`src/rtl/priority_dec_stage.sv`:
```
// priority_dec_stage: registered binary-to-one-hot decoder with valid/ready handshake and post-grant gap.
// Optional sticky illegal-code flag enabled by defining PRIO_DEC_ERR_EN.
module priority_dec_stage #(
  parameter int N          = 8,
  parameter int W          = 3,
  parameter int GAP_CYCLES = 2
) (
  input  logic         clk,
  input  logic         rst_n,
  input  logic [W-1:0] in_code,
  input  logic         in_idle,
  input  logic         in_valid,
  output logic         in_ready,
  output logic [N-1:0] out_onehot,
  output logic         out_valid,
  input  logic         out_ready,
  output logic         err,
  input  logic         err_clr
);
  localparam int CW = GAP_CYCLES > 1 ? $clog2(GAP_CYCLES) : 1;
  typedef enum logic [1:0] {S_IDLE, S_OUT, S_GAP} state_t;
  state_t state, state_d;
  logic [CW-1:0] cnt, cnt_d;
  logic [N-1:0] onehot_d, dec;
  logic illegal;
  // codes at or above N only exist when N is not a power of two
  assign illegal   = !in_idle && ({1'b0, in_code} >= (W+1)'(N));
  assign dec       = (in_idle || illegal) ? '0 : N'(1) << in_code;
  assign in_ready  = state == S_IDLE;
  assign out_valid = state == S_OUT;
  always_comb begin
    state_d  = state;
    cnt_d    = cnt;
    onehot_d = out_onehot;
    case (state)
      S_IDLE: if (in_valid) begin
        onehot_d = dec;
        state_d  = S_OUT;
      end
      S_OUT: if (out_ready) begin
        onehot_d = '0;
        cnt_d    = CW'(GAP_CYCLES - 1);
        state_d  = GAP_CYCLES == 0 ? S_IDLE : S_GAP;
      end
      S_GAP: begin
        cnt_d   = cnt - 1'b1;
        state_d = cnt == '0 ? S_IDLE : S_GAP;
      end
      default: state_d = S_IDLE;
    endcase
  end
  always_ff @(posedge clk or negedge rst_n) begin
    if (!rst_n) begin
      state      <= S_IDLE;
      cnt        <= '0;
      out_onehot <= '0;
    end else begin
      state      <= state_d;
      cnt        <= cnt_d;
      out_onehot <= onehot_d;
    end
  end
`ifdef PRIO_DEC_ERR_EN
  // a new illegal accept beats a simultaneous clear
  always_ff @(posedge clk or negedge rst_n) begin
    if (!rst_n) err <= 1'b0;
    else err <= (in_valid && in_ready && illegal) ? 1'b1 : err_clr ? 1'b0 : err;
  end
`else
  logic unused_err_clr;
  assign unused_err_clr = err_clr;
  assign err = 1'b0;
`endif
endmodule

```
`config.mk`:
```
export PLATFORM = asap7
export DESIGN_NAME = priority_dec_stage
export DESIGN_NICKNAME = d
export VERILOG_FILES = /design/src/rtl/priority_dec_stage.sv
export SDC_FILE = /design/constraint.sdc
export NUM_CORES = 1
export LEC_CHECK = 0
export ABC_AREA = 1
export BUFFER_PORTS_ARGS = -buffer_cell BUFx3_ASAP7_75t_R
export CORE_MARGIN = 1.5
export CORE_UTILIZATION = 55
export CORNER = TC
export DETAILED_ROUTE_END_ITERATION = 6
export PLACE_DENSITY = 0.87
export REMOVE_ABC_BUFFERS = 1
export SETUP_SLACK_MARGIN = 20.0
export SLEW_MARGIN = 25
export SYNTH_ARGS = -nofsm -noshare
export SYNTH_HDL_FRONTEND = slang
export SYNTH_SLANG_ARGS = --single-unit
```
`constraint.sdc`:
```
# times in ps, capacitances in fF
create_clock -name clk -period 440 [get_ports clk]
set_input_delay 88 -clock clk [delete_from_list [all_inputs] [get_ports clk]]
set_output_delay 88 -clock clk [all_outputs]
set_load 2 [all_outputs]
```
**Word-level counts from Yosys, hierarchy flattened**

Index checks and enable logic that the tools add are counted.

- Output and inout port bits: 11
- Input port bits: 9
- Logic and storage cells: 25
- Bits in registers: 11

- Equal/unequal tests: 4
- Add/sub/neg operators: 1
- Reduce and logical (&&, ||, !) cells: 6
- Mux-type cells: 10
- Shifts and indexed selects: 1

Operators by type and width:

| kind | number |
|---|---|
| 8-bit 2-to-1 mux | 3 |
| 8-bit case mux with 2 select lines | 1 |
| 1-bit by 3-bit << shifter with 8-bit output, first input constant | 1 |
| 2-bit 2-to-1 mux | 3 |
| 2-bit case mux with 3 select lines | 1 |
| 2-bit AND reduction | 2 |
| 2-bit nonzero test | 2 |
| 3-bit AND reduction | 1 |
| 2-bit by 1-bit equality test with 1-bit output, second input constant | 1 |
| 2-bit equality test, second input constant | 1 |
| 2-bit logical NOT | 1 |
| 2-bit by 1-bit inequality test with 1-bit output, second input constant | 1 |
| 2-bit inequality test, second input constant | 1 |
| 1-bit case mux with 2 select lines | 1 |
| 1-bit 2-to-1 mux | 1 |
| 1-bit subtractor, second input constant | 1 |

**Longest topological paths before layout**

Gate-level depths: netlist (run 1).

- Depth after elaboration: 4
- Gate-level depth with buffers: 5
- Gate-level depth less buffers: 4

**Worst setup path before layout (run 1)**

Ideal clock, no wire load.

- Path type: reg2out
- From: register state[0]
- To: output port out_valid
- Slack: 198.6 ps
- Cell stages (with the launch flop): 4
- Arrival: 153.4 ps
- Buffers on the path: 0
- Cell sequence: DFFASRHQNx1 > INVx3 > NAND2x2 > INVx1

- Longest elaborated chain between the ends: 1

Ends and longest elaborated chain:

| item | RTL line | text |
|---|---|---|
| start, declared | 22 | `state_t state, state_d;` |
| start signal, assigned | 58 | `state <= state_d;` |
| 2-bit by 1-bit equality test with 1-bit output | 30 | `assign out_valid = state == S_OUT;` |
| end, declared | 15 | `output logic out_valid,` |

No other way between the ends.

**Worst setup path in the final report (run 1)**

- From: register state[1]
- To: output port out_valid

Same word-level chain as after synthesis.

==> impl_metrics.env, run 1 <==
export IMPL_cts_tree="done"
export IMPL_dr_wl_m3_um=85
export IMPL_setup_tns_ps=0
export IMPL_pre_cts_slack_ps=164
export IMPL_worst_slew_pin_slew_ps=144
export IMPL_final_min_clock_period_ps=322
export IMPL_wl_per_cell_um=1.32
export IMPL_grt_pass1_vias=669
export IMPL_powerDensity_mw_per_mm2=9370
export IMPL_gp_congestion=0.465
export IMPL_grt_max_degree=12
export IMPL_finalClockSkew_ps=3.15
export IMPL_cp_data_required_time_ps=352
export IMPL_multi_input_area_um2=5.37
export IMPL_final_antenna_net_count=0
export IMPL_setup_ws_ps=118
export IMPL_die_area_um2=54.6
export IMPL_diodes=0
export IMPL_synth_cell_type_count=17
export IMPL_placed_area_um2=13.0
export IMPL_grt_remaining_overflow=0
export IMPL_cts_resized=0
export IMPL_status="finished, final reports clean"
export IMPL_num_nets_final=107
export IMPL_critPathKind="flop to primary output"
export IMPL_cts_sinks=11
export IMPL_via_count=672
export IMPL_p_leak_nw=9.19
export IMPL_m4_length_um=8
export IMPL_hpwl_um=141
export IMPL_drt_m2_wl_um=66
export IMPL_min_path_type="input pin to asynchronous set/reset pin"
export IMPL_total_power_mw=0.125
export IMPL_yosysTopAreaCell="DFFASRHQNx1"
export IMPL_slew_limit_headroom_pct=55.1
export IMPL_end_kind="primary output"
export IMPL_startpoint_type="flop"
export IMPL_async_flop_share_pct=100
export IMPL_gr_usage_all_layers_pct=4.15
export IMPL_synth_seq_area_share_pct=39.4
export IMPL_fillCellCount=94
export IMPL_yosysMostFrequentCell="NAND3x1"
export IMPL_vias_per_cell=5.29
export IMPL_synth_warning_count=1
export IMPL_yosys_top_cells_area="DFFASRHQNx1 39%, NAND3x1 26%, OAI21x1 11%"
export IMPL_yosys_register_bits=11
export IMPL_syn_avg_cell_area_um2=0.153
export IMPL_htree_levels=1
export IMPL_finalCritPeriodShare_pct=73.2
export IMPL_cts_root_buf="BUFx2"
export IMPL_drc=0
export IMPL_syn_area_um2=10.6
export IMPL_synth_top_area_share_pct=39.4
export IMPL_drt_pass1_iter_count=2
export IMPL_holdWs_ps=39.6
export IMPL_arrival_ps=234
export IMPL_drive_gt1_share_pct=29.9
export IMPL_port_buffers=17
export IMPL_cts_buffer_depth=2
export IMPL_grt_pass1_wl_um=284
export IMPL_rows=15
export IMPL_hold_buffers=0
export IMPL_rsz0062_at_grt="no"
export IMPL_ios=20
export IMPL_fmax_mhz=3100
export IMPL_setup_viol=0
export IMPL_synth_main_ff_cell="DFFASRHQNx1"
export IMPL_maxSlewViolCount=0
export IMPL_area_growth_pct=25.8
export IMPL_start_util_pct=59.8
export IMPL_cts_clk_slew_worst_paths_ps=22
export IMPL_clock_latency_ps=40
export IMPL_die_w_um=7.39
export IMPL_worst_path_max_fanout=10
export IMPL_core_area_um2=17.7
export IMPL_hold_violations=0
export IMPL_postCtsSetupBuffers=0
export IMPL_synth_common_cells="17 x NAND3x1, 12 x INVx1, 11 x DFFASRHQNx1"
export IMPL_netlist_instances=69
export IMPL_r2r_slack_ps=183
export IMPL_chipHeight_um=7.39
export IMPL_drt_initial_drc_count=13
export IMPL_cap_violations=0
export IMPL_final_area_um2=13.3
export IMPL_ir_worst_vdd_uv=3480
export IMPL_finalWirelength_um=168
export IMPL_cts_buffers=3
export IMPL_seqCellArea_um2=4.17
==> kinds of logic (layout without fill, tap and decap cells) <==
group,after synthesis,in the layout,synth area share (%)
AO/OA/AOI/OAI,11,11,12.0
buffers and inverters,16,34,9.09
flip-flops,11,11,39.4
other,2,12,0.826
AND/OR/NAND/NOR,29,29,38.7
==> metal layers <==
layer	global-route usage, %	vias up	share of wire (%)
M1	-	261	-
M2	8.99	367	39
M3	8.35	35	51
M4	0.797	9	4.8
M5	2.03	0	4.8
M6	0	0	0
M7	0	-	0
==> sequential cells by signal, indices dropped and copies added, names as in the netlist <==
name,flops
state,2
cnt,1
out_onehot,8
==> cells in the final DEF (no fill, tap or decap) <==
cell         count
TIELOx1          1
TIEHIx1         11
OR3x1            1
NAND2x2          1
BUFx2            4
NAND3x1         17
OAI21x1         10
NOR2x1           4
BUFx3           17
NAND2x1          1
NAND3x2          1
OA21x2           1
DFFASRHQNx1     11
AND2x2           3
AND2x4           1
INVx1           12
INVx3            1
==> report_power, final <==
group | internal, mW | leakage [nW] | switching (mW)
Combinational | 0.0237 | 7.24 | 0.0420
Clock | 0.00920 | 0.273 | 0.00986
Sequential | 0.0322 | 1.67 | 0.00774
==> final cells by class <==
| cell class | count | area share [%] |
|---|---|---|
| tie | 12 | 3.94 |
| sequential | 11 | 31.3 |
| tap | 30 | 6.57 |
| timing repair buffer | 17 | 11.2 |
| multi-input combinational | 40 | 40.3 |
| inverter | 13 | 4.49 |
| clock buffer | 4 | 2.19 |
==> critical path: stages (launching register included) <==
cell and delay, ps:
DFFASRHQNx1 94, NAND2x2 58, INVx1 17, BUFx3 23
==> metrics by stage <==
stage	util, %	cells
floorplan	-	76
global placement	73.5	123
detailed placement	73.5	123
CTS	75.1	127
global route	75.1	127
finish	75.1	127
==> final timing paths <==
path / startpoint / end / depth (start not counted)
worst max-delay path: state[1] / out_valid / 3
max in group asynchronous: rst_n / state[0] / 1
worst min-delay path: rst_n / out_onehot[0] / 1
min in group clk: out_ready / state[0] / 2
worst min register to register: cnt / state[1] / 2
worst max register to register: state[1] / out_onehot[6] / 3
Note: power is estimated with default switching activity, not from simulation.
==> run 2, diff against run 1 <==
--- a/config.mk
+++ b/config.mk
@@ -8,10 +8,10 @@
 export ABC_AREA = 1
 export BUFFER_PORTS_ARGS = -buffer_cell BUFx3_ASAP7_75t_R
 export CORE_MARGIN = 1.5
-export CORE_UTILIZATION = 55
+export CORE_UTILIZATION = 47
 export CORNER = TC
 export DETAILED_ROUTE_END_ITERATION = 6
-export PLACE_DENSITY = 0.87
+export PLACE_DENSITY = 0.8
 export REMOVE_ABC_BUFFERS = 1
 export SETUP_SLACK_MARGIN = 20.0
 export SLEW_MARGIN = 25
==> constraint.sdc (replaced) <==
# times in ps, capacitances in fF
create_clock -name clk -period 290 [get_ports clk]
set_input_delay 58 -clock clk [delete_from_list [all_inputs] [get_ports clk]]
set_output_delay 58 -clock clk [all_outputs]
set_load 2 [all_outputs]
==> impl_metrics.env, run 2 (same netlist as run 1, synthesis figures left out) <==
export IMPL_status="finished, final reports clean"
export IMPL_largest_reg_flops=8
export IMPL_grt_remaining_overflow=0
export IMPL_multi_input_area_um2=5.37
export IMPL_pre_cts_slack_ps=57.1
export IMPL_postCtsSetupBuffers=0
export IMPL_setup_ws_ps=42.6
export IMPL_regMostFlops="out_onehot"
export IMPL_hold_buffers=0
export IMPL_core_area_um2=21.6
export IMPL_maxSlewViolCount=0
export IMPL_finalWirelength_um=164
export IMPL_mostFrequentLayoutCells="20 x BUFx3, 17 x NAND3x1, 12 x INVx1"
export IMPL_ir_worst_vdd_uv=6360
export IMPL_rows=17
export IMPL_htree_levels=1
export IMPL_cts_tree="done"
export IMPL_drive_gt1_share_pct=32.0
export IMPL_rsz0062_at_grt="no"
export IMPL_seqCellArea_um2=4.17
export IMPL_cts_clk_slew_worst_paths_ps=22
export IMPL_startpoint_type="flop"
export IMPL_vias_per_cell=4.84
export IMPL_cts_resized=0
export IMPL_cts_root_buf="BUFx2"
export IMPL_port_buffers=17
export IMPL_slew_limit_headroom_pct=76.9
export IMPL_via_count=649
export IMPL_min_path_type="input pin to asynchronous set/reset pin"
export IMPL_cts_buffers=3
export IMPL_gr_usage_all_layers_pct=3.71
export IMPL_setup_tns_ps=0
export IMPL_final_antenna_net_count=0
export IMPL_powerDensity_mw_per_mm2=14900
export IMPL_stdcell_count=134
export IMPL_wl_per_cell_um=1.22
export IMPL_final_min_clock_period_ps=247
export IMPL_gp_congestion=0.460
export IMPL_arrival_ps=189
export IMPL_worst_slew_pin_slew_ps=74.0
export IMPL_finalClockSkew_ps=3.17
export IMPL_drt_m2_wl_um=56
export IMPL_drt_pass1_iter_count=2
export IMPL_critPathKind="flop to primary output"
export IMPL_fillCellCount=120
export IMPL_area_growth_pct=30.6
export IMPL_m4_length_um=18
export IMPL_hold_violations=0
export IMPL_ios=20
export IMPL_worst_path_max_fanout=4
export IMPL_dr_wl_m3_um=78
export IMPL_drt_initial_drc_count=27
export IMPL_p_leak_nw=9.84
export IMPL_cts_sinks=11
export IMPL_cts_buffer_depth=2
export IMPL_setup_viol=0
export IMPL_dp_cells=130
export IMPL_finalCritPeriodShare_pct=85.3
export IMPL_num_nets_final=110
export IMPL_grt_pass1_wl_um=277
export IMPL_final_common_cell="BUFx3"
export IMPL_cp_data_required_time_ps=232
export IMPL_grt_max_degree=12
export IMPL_start_util_pct=49.1
export IMPL_die_area_um2=60.0
export IMPL_clock_latency_ps=40
export IMPL_diodes=0
export IMPL_end_kind="primary output"
export IMPL_hpwl_um=145
export IMPL_cap_violations=0
export IMPL_die_w_um=7.75
export IMPL_grt_pass1_vias=649
export IMPL_chipHeight_um=7.75
export IMPL_largestRegisters="out_onehot x8, state x2, cnt x1"
export IMPL_drc=0
export IMPL_fmax_mhz=4040
-- run 2: changes by cell type in the layout (fill, tap and decap cells not counted) --
| cell | delta |
|---|---|
| BUFx10 | +1 |
| BUFx2 | -1 |
| BUFx3 | +3 |
-- run 2: final cells by class --
class                           count  share of cell area [%]
Tie cell                           12                    3.80
Clock buffer                        4                    3.06
Tap cell                           34                    7.17
Multi-Input combinational cell     40                    38.8
Timing Repair Buffer               20                    12.7
Sequential cell                    11                    30.2
Inverter                           13                    4.32
-- run 2: report_power, final --
| part | internal (mW) | switching [mW] |
|---|---|---|
| sequential | 0.0488 | 0.00811 |
| combinational | 0.0413 | 0.0682 |
| clock | 0.0250 | 0.0151 |
| total | 0.115 | 0.0914 |
-- run 2: final timing paths --
| path | start | end | slack (ps) | depth (start not counted) |
|---|---|---|---|---|
| setup / recovery | state[0] | out_valid | 43 | 4 |
| hold / removal | rst_n | out_onehot[5] | 9 | 1 |
| setup reg to reg | state[0] | out_onehot[6] | 60 | 5 |
| hold reg to reg | cnt | state[1] | 74 | 2 |
| max in group asynchronous | rst_n | out_onehot[2] | 266 | 1 |
| min in group clk | out_ready | state[0] | 25 | 2 |
-- run 2: worst max-delay path: stages, from the launching register on --
cell	delay, ps
DFFASRHQNx1	83
INVx3	25
NAND2x2	12
INVx1	9
BUFx3	18
-- run 2: through the flow --
stage          hold WS (ps)  instance area, um2  util [%]  total power [mW]
2_1_floorplan          36.8                10.7         -             0.136
3_3_place_gp           56.5                13.4      62.1             0.167
3_5_place_dp           56.6                13.4      62.1             0.169
4_1_cts                8.29                13.8      64.1             0.208
5_1_grt                7.52                13.8      64.1             0.214
6_report               8.85                13.8      64.1             0.206
-- run 2: per-layer routing --
layer	part of all wire [%]	up-vias	track usage, %
M6	0	0	0
M4	11	10	1.68
M3	48	29	7.37
M2	34	343	6.82
M1	-	267	-
M7	0	-	0
M5	6.7	0	2.35
==> run 3, diff against run 2 <==
==> constraint.sdc (replaced) <==
# times in ps, capacitances in fF
create_clock -name clk -period 209 [get_ports clk]
set_input_delay 41.8 -clock clk [delete_from_list [all_inputs] [get_ports clk]]
set_output_delay 41.8 -clock clk [all_outputs]
set_load 2 [all_outputs]
==> impl_metrics.env, run 3 (same netlist as run 1, synthesis figures left out) <==
export IMPL_pwr_share_clk_pct=12.2
export IMPL_maxSlewViolCount=0
export IMPL_die_w_um=7.75
export IMPL_routed_top_layer="M5"
export IMPL_vias_per_cell=4.86
export IMPL_htree_levels=1
export IMPL_drt_m2_wl_um=61
export IMPL_setup_ws_ps=-2.00
export IMPL_cts_buffer_depth=2
export IMPL_multi_input_area_um2=5.63
export IMPL_arrival_ps=169
export IMPL_p_leak_nw=12.0
export IMPL_cp_data_required_time_ps=167
export IMPL_setup_tns_ps=-2.00
export IMPL_ir_worst_vdd_uv=10700
export IMPL_area_growth_pct=43.4
export IMPL_p_seq_share_pct=23.6
export IMPL_largestRegisters="out_onehot x8, state x2, cnt x1"
export IMPL_slowest_stage="DFFASRHQNx1"
export IMPL_powerDensity_mw_per_mm2=21400
export IMPL_clock_latency_ps=39
export IMPL_diodes=0
export IMPL_cts_sinks=11
export IMPL_cts_clk_slew_worst_paths_ps=20
export IMPL_hold_violations=0
export IMPL_end_kind="primary output"
export IMPL_fillCellCount=114
export IMPL_core_area_um2=21.6
export IMPL_final_min_clock_period_ps=211
export IMPL_switching_share_pct=43.6
export IMPL_gr_usage_all_layers_pct=4.04
export IMPL_num_nets_final=119
export IMPL_critPathKind="flop to primary output"
export IMPL_cts_root_buf="BUFx2"
export IMPL_gp_congestion=0.460
export IMPL_final_common_cell="BUFx3"
export IMPL_via_count=695
export IMPL_rsz0062_at_grt="yes"
export IMPL_die_area_um2=60.0
export IMPL_ios=20
export IMPL_drt_pass1_iter_count=2
export IMPL_finalClockSkew_ps=1.98
export IMPL_finalCritPeriodShare_pct=101
export IMPL_final_antenna_net_count=0
export IMPL_port_buffers=17
export IMPL_p_comb_share_pct=64.3
export IMPL_grt_max_degree=12
export IMPL_hpwl_um=138
export IMPL_r2r_slack_ps=9
export IMPL_cp_top_family="flip-flops"
export IMPL_switchingPower_mw=0.142
export IMPL_drc=0
export IMPL_min_path_type="input pin to asynchronous set/reset pin"
export IMPL_slowest_delay_ps=72
export IMPL_intPower_mw=0.183
export IMPL_seqCellArea_um2=4.17
export IMPL_drt_initial_drc_count=34
export IMPL_failed_checks="negative setup slack"
export IMPL_dr_wl_m3_um=95
export IMPL_slew_limit_headroom_pct=83.6
export IMPL_status="finished with violations"
export IMPL_mostFrequentLayoutCells="20 x BUFx3, 15 x NAND3x1, 11 x INVx1, 11 x DFFASRHQNx1, 11 x TIEHIx1"
export IMPL_chipHeight_um=7.75
export IMPL_fmax_mhz=4740
export IMPL_startpoint_type="flop"
export IMPL_finalWirelength_um=186
export IMPL_dp_cells=131
export IMPL_grt_pass1_vias=693
export IMPL_crit_buf_inv=3
export IMPL_pre_cts_slack_ps=0.414
export IMPL_worst_path_max_fanout=3
export IMPL_cts_buffers=3
export IMPL_setup_viol=1
export IMPL_cp_cell_sequence="INVx3 > NAND2x2 > INVx1 > BUFx3"
export IMPL_grt_pass1_wl_um=301
export IMPL_largest_reg_flops=8
export IMPL_drive_gt1_share_pct=40.4
export IMPL_wl_per_cell_um=1.30
export IMPL_cap_violations=0
export IMPL_rows=17
export IMPL_holdWs_ps=9.85
export IMPL_m4_length_um=21
export IMPL_worst_slew_pin_slew_ps=52.5
export IMPL_finish_utilization_pct=70.4
export IMPL_regMostFlops="out_onehot"
export IMPL_start_util_pct=49.1
export IMPL_stdcell_count=143
export IMPL_grt_remaining_overflow=0
export IMPL_cts_tree="done"
## run 3: cell types whose count changed in the layout (fill, tap and decap cells not counted), sizes merged
cell  previous run  this run
BUF             24        33
## run 3: cell type report
cell class | count | area share [%]
sequential | 11 | 27.5
tie | 12 | 3.46
inverter | 13 | 4.03
tap | 34 | 6.53
timing repair buffer | 29 | 19.5
clock buffer | 4 | 1.92
multi-input combinational | 40 | 37.1
## run 3: worst reg2reg max path: stages (launching register included)
cell and delay, ps:
DFFASRHQNx1 72, INVx3 14, BUFx3 25, NAND3x2 19, BUFx6f 27, NAND3x1 16
OAI21x1 9
## run 3: path summary, 6_finish.rpt
path | from | to | cells past startpoint
setup / recovery | state[0] | out_valid | 4
hold / removal | rst_n | state[0] | 2
setup reg to reg | state[0] | out_onehot[0] | 6
hold reg to reg | out_onehot[7] | out_onehot[7] | 3
max in group asynchronous | rst_n | out_onehot[7] | 2
min in group clk | out_ready | state[0] | 2
## run 3: stage by stage
| stage | area (um2) | power [mW] |
|---|---|---|
| 2_1_floorplan | 10.7 | 0.189 |
| 3_3_place_gp | 13.6 | 0.240 |
| 3_5_place_dp | 13.6 | 0.242 |
| 4_1_cts | 15.0 | 0.321 |
| 5_1_grt | 15.2 | 0.337 |
| 6_report | 15.2 | 0.325 |
## run 3: metal layers
| metal | vias to the layer above | global-route usage (%) |
|---|---|---|
| M2 | 365 | 7.66 |
| M7 | - | 0 |
| M5 | 0 | 2.28 |
| M6 | 0 | 0 |
| M4 | 11 | 1.61 |
| M3 | 36 | 8.22 |
| M1 | 283 | - |
## run 3: timing repair
item / 4_1_cts / 5_1_grt
pin swaps: 3 / 1
hold buffers: 1 / 0
endpoints found under the hold margin: 11 / 0
gates resized for setup: 4 / 3
endpoints found under the setup margin: 11 / 11
setup buffers: 7 / 0
## run 3: power by group through the flow
stage / registers (mW) / logic [mW] / clock network, mW
6_report: 0.0766 / 0.209 / 0.0395
5_1_grt: 0.0771 / 0.218 / 0.0422
4_1_cts: 0.0762 / 0.204 / 0.0399
3_5_place_dp: 0.0798 / 0.162 / 0
3_3_place_gp: 0.0794 / 0.161 / 0
2_1_floorplan: 0.0847 / 0.104 / 0
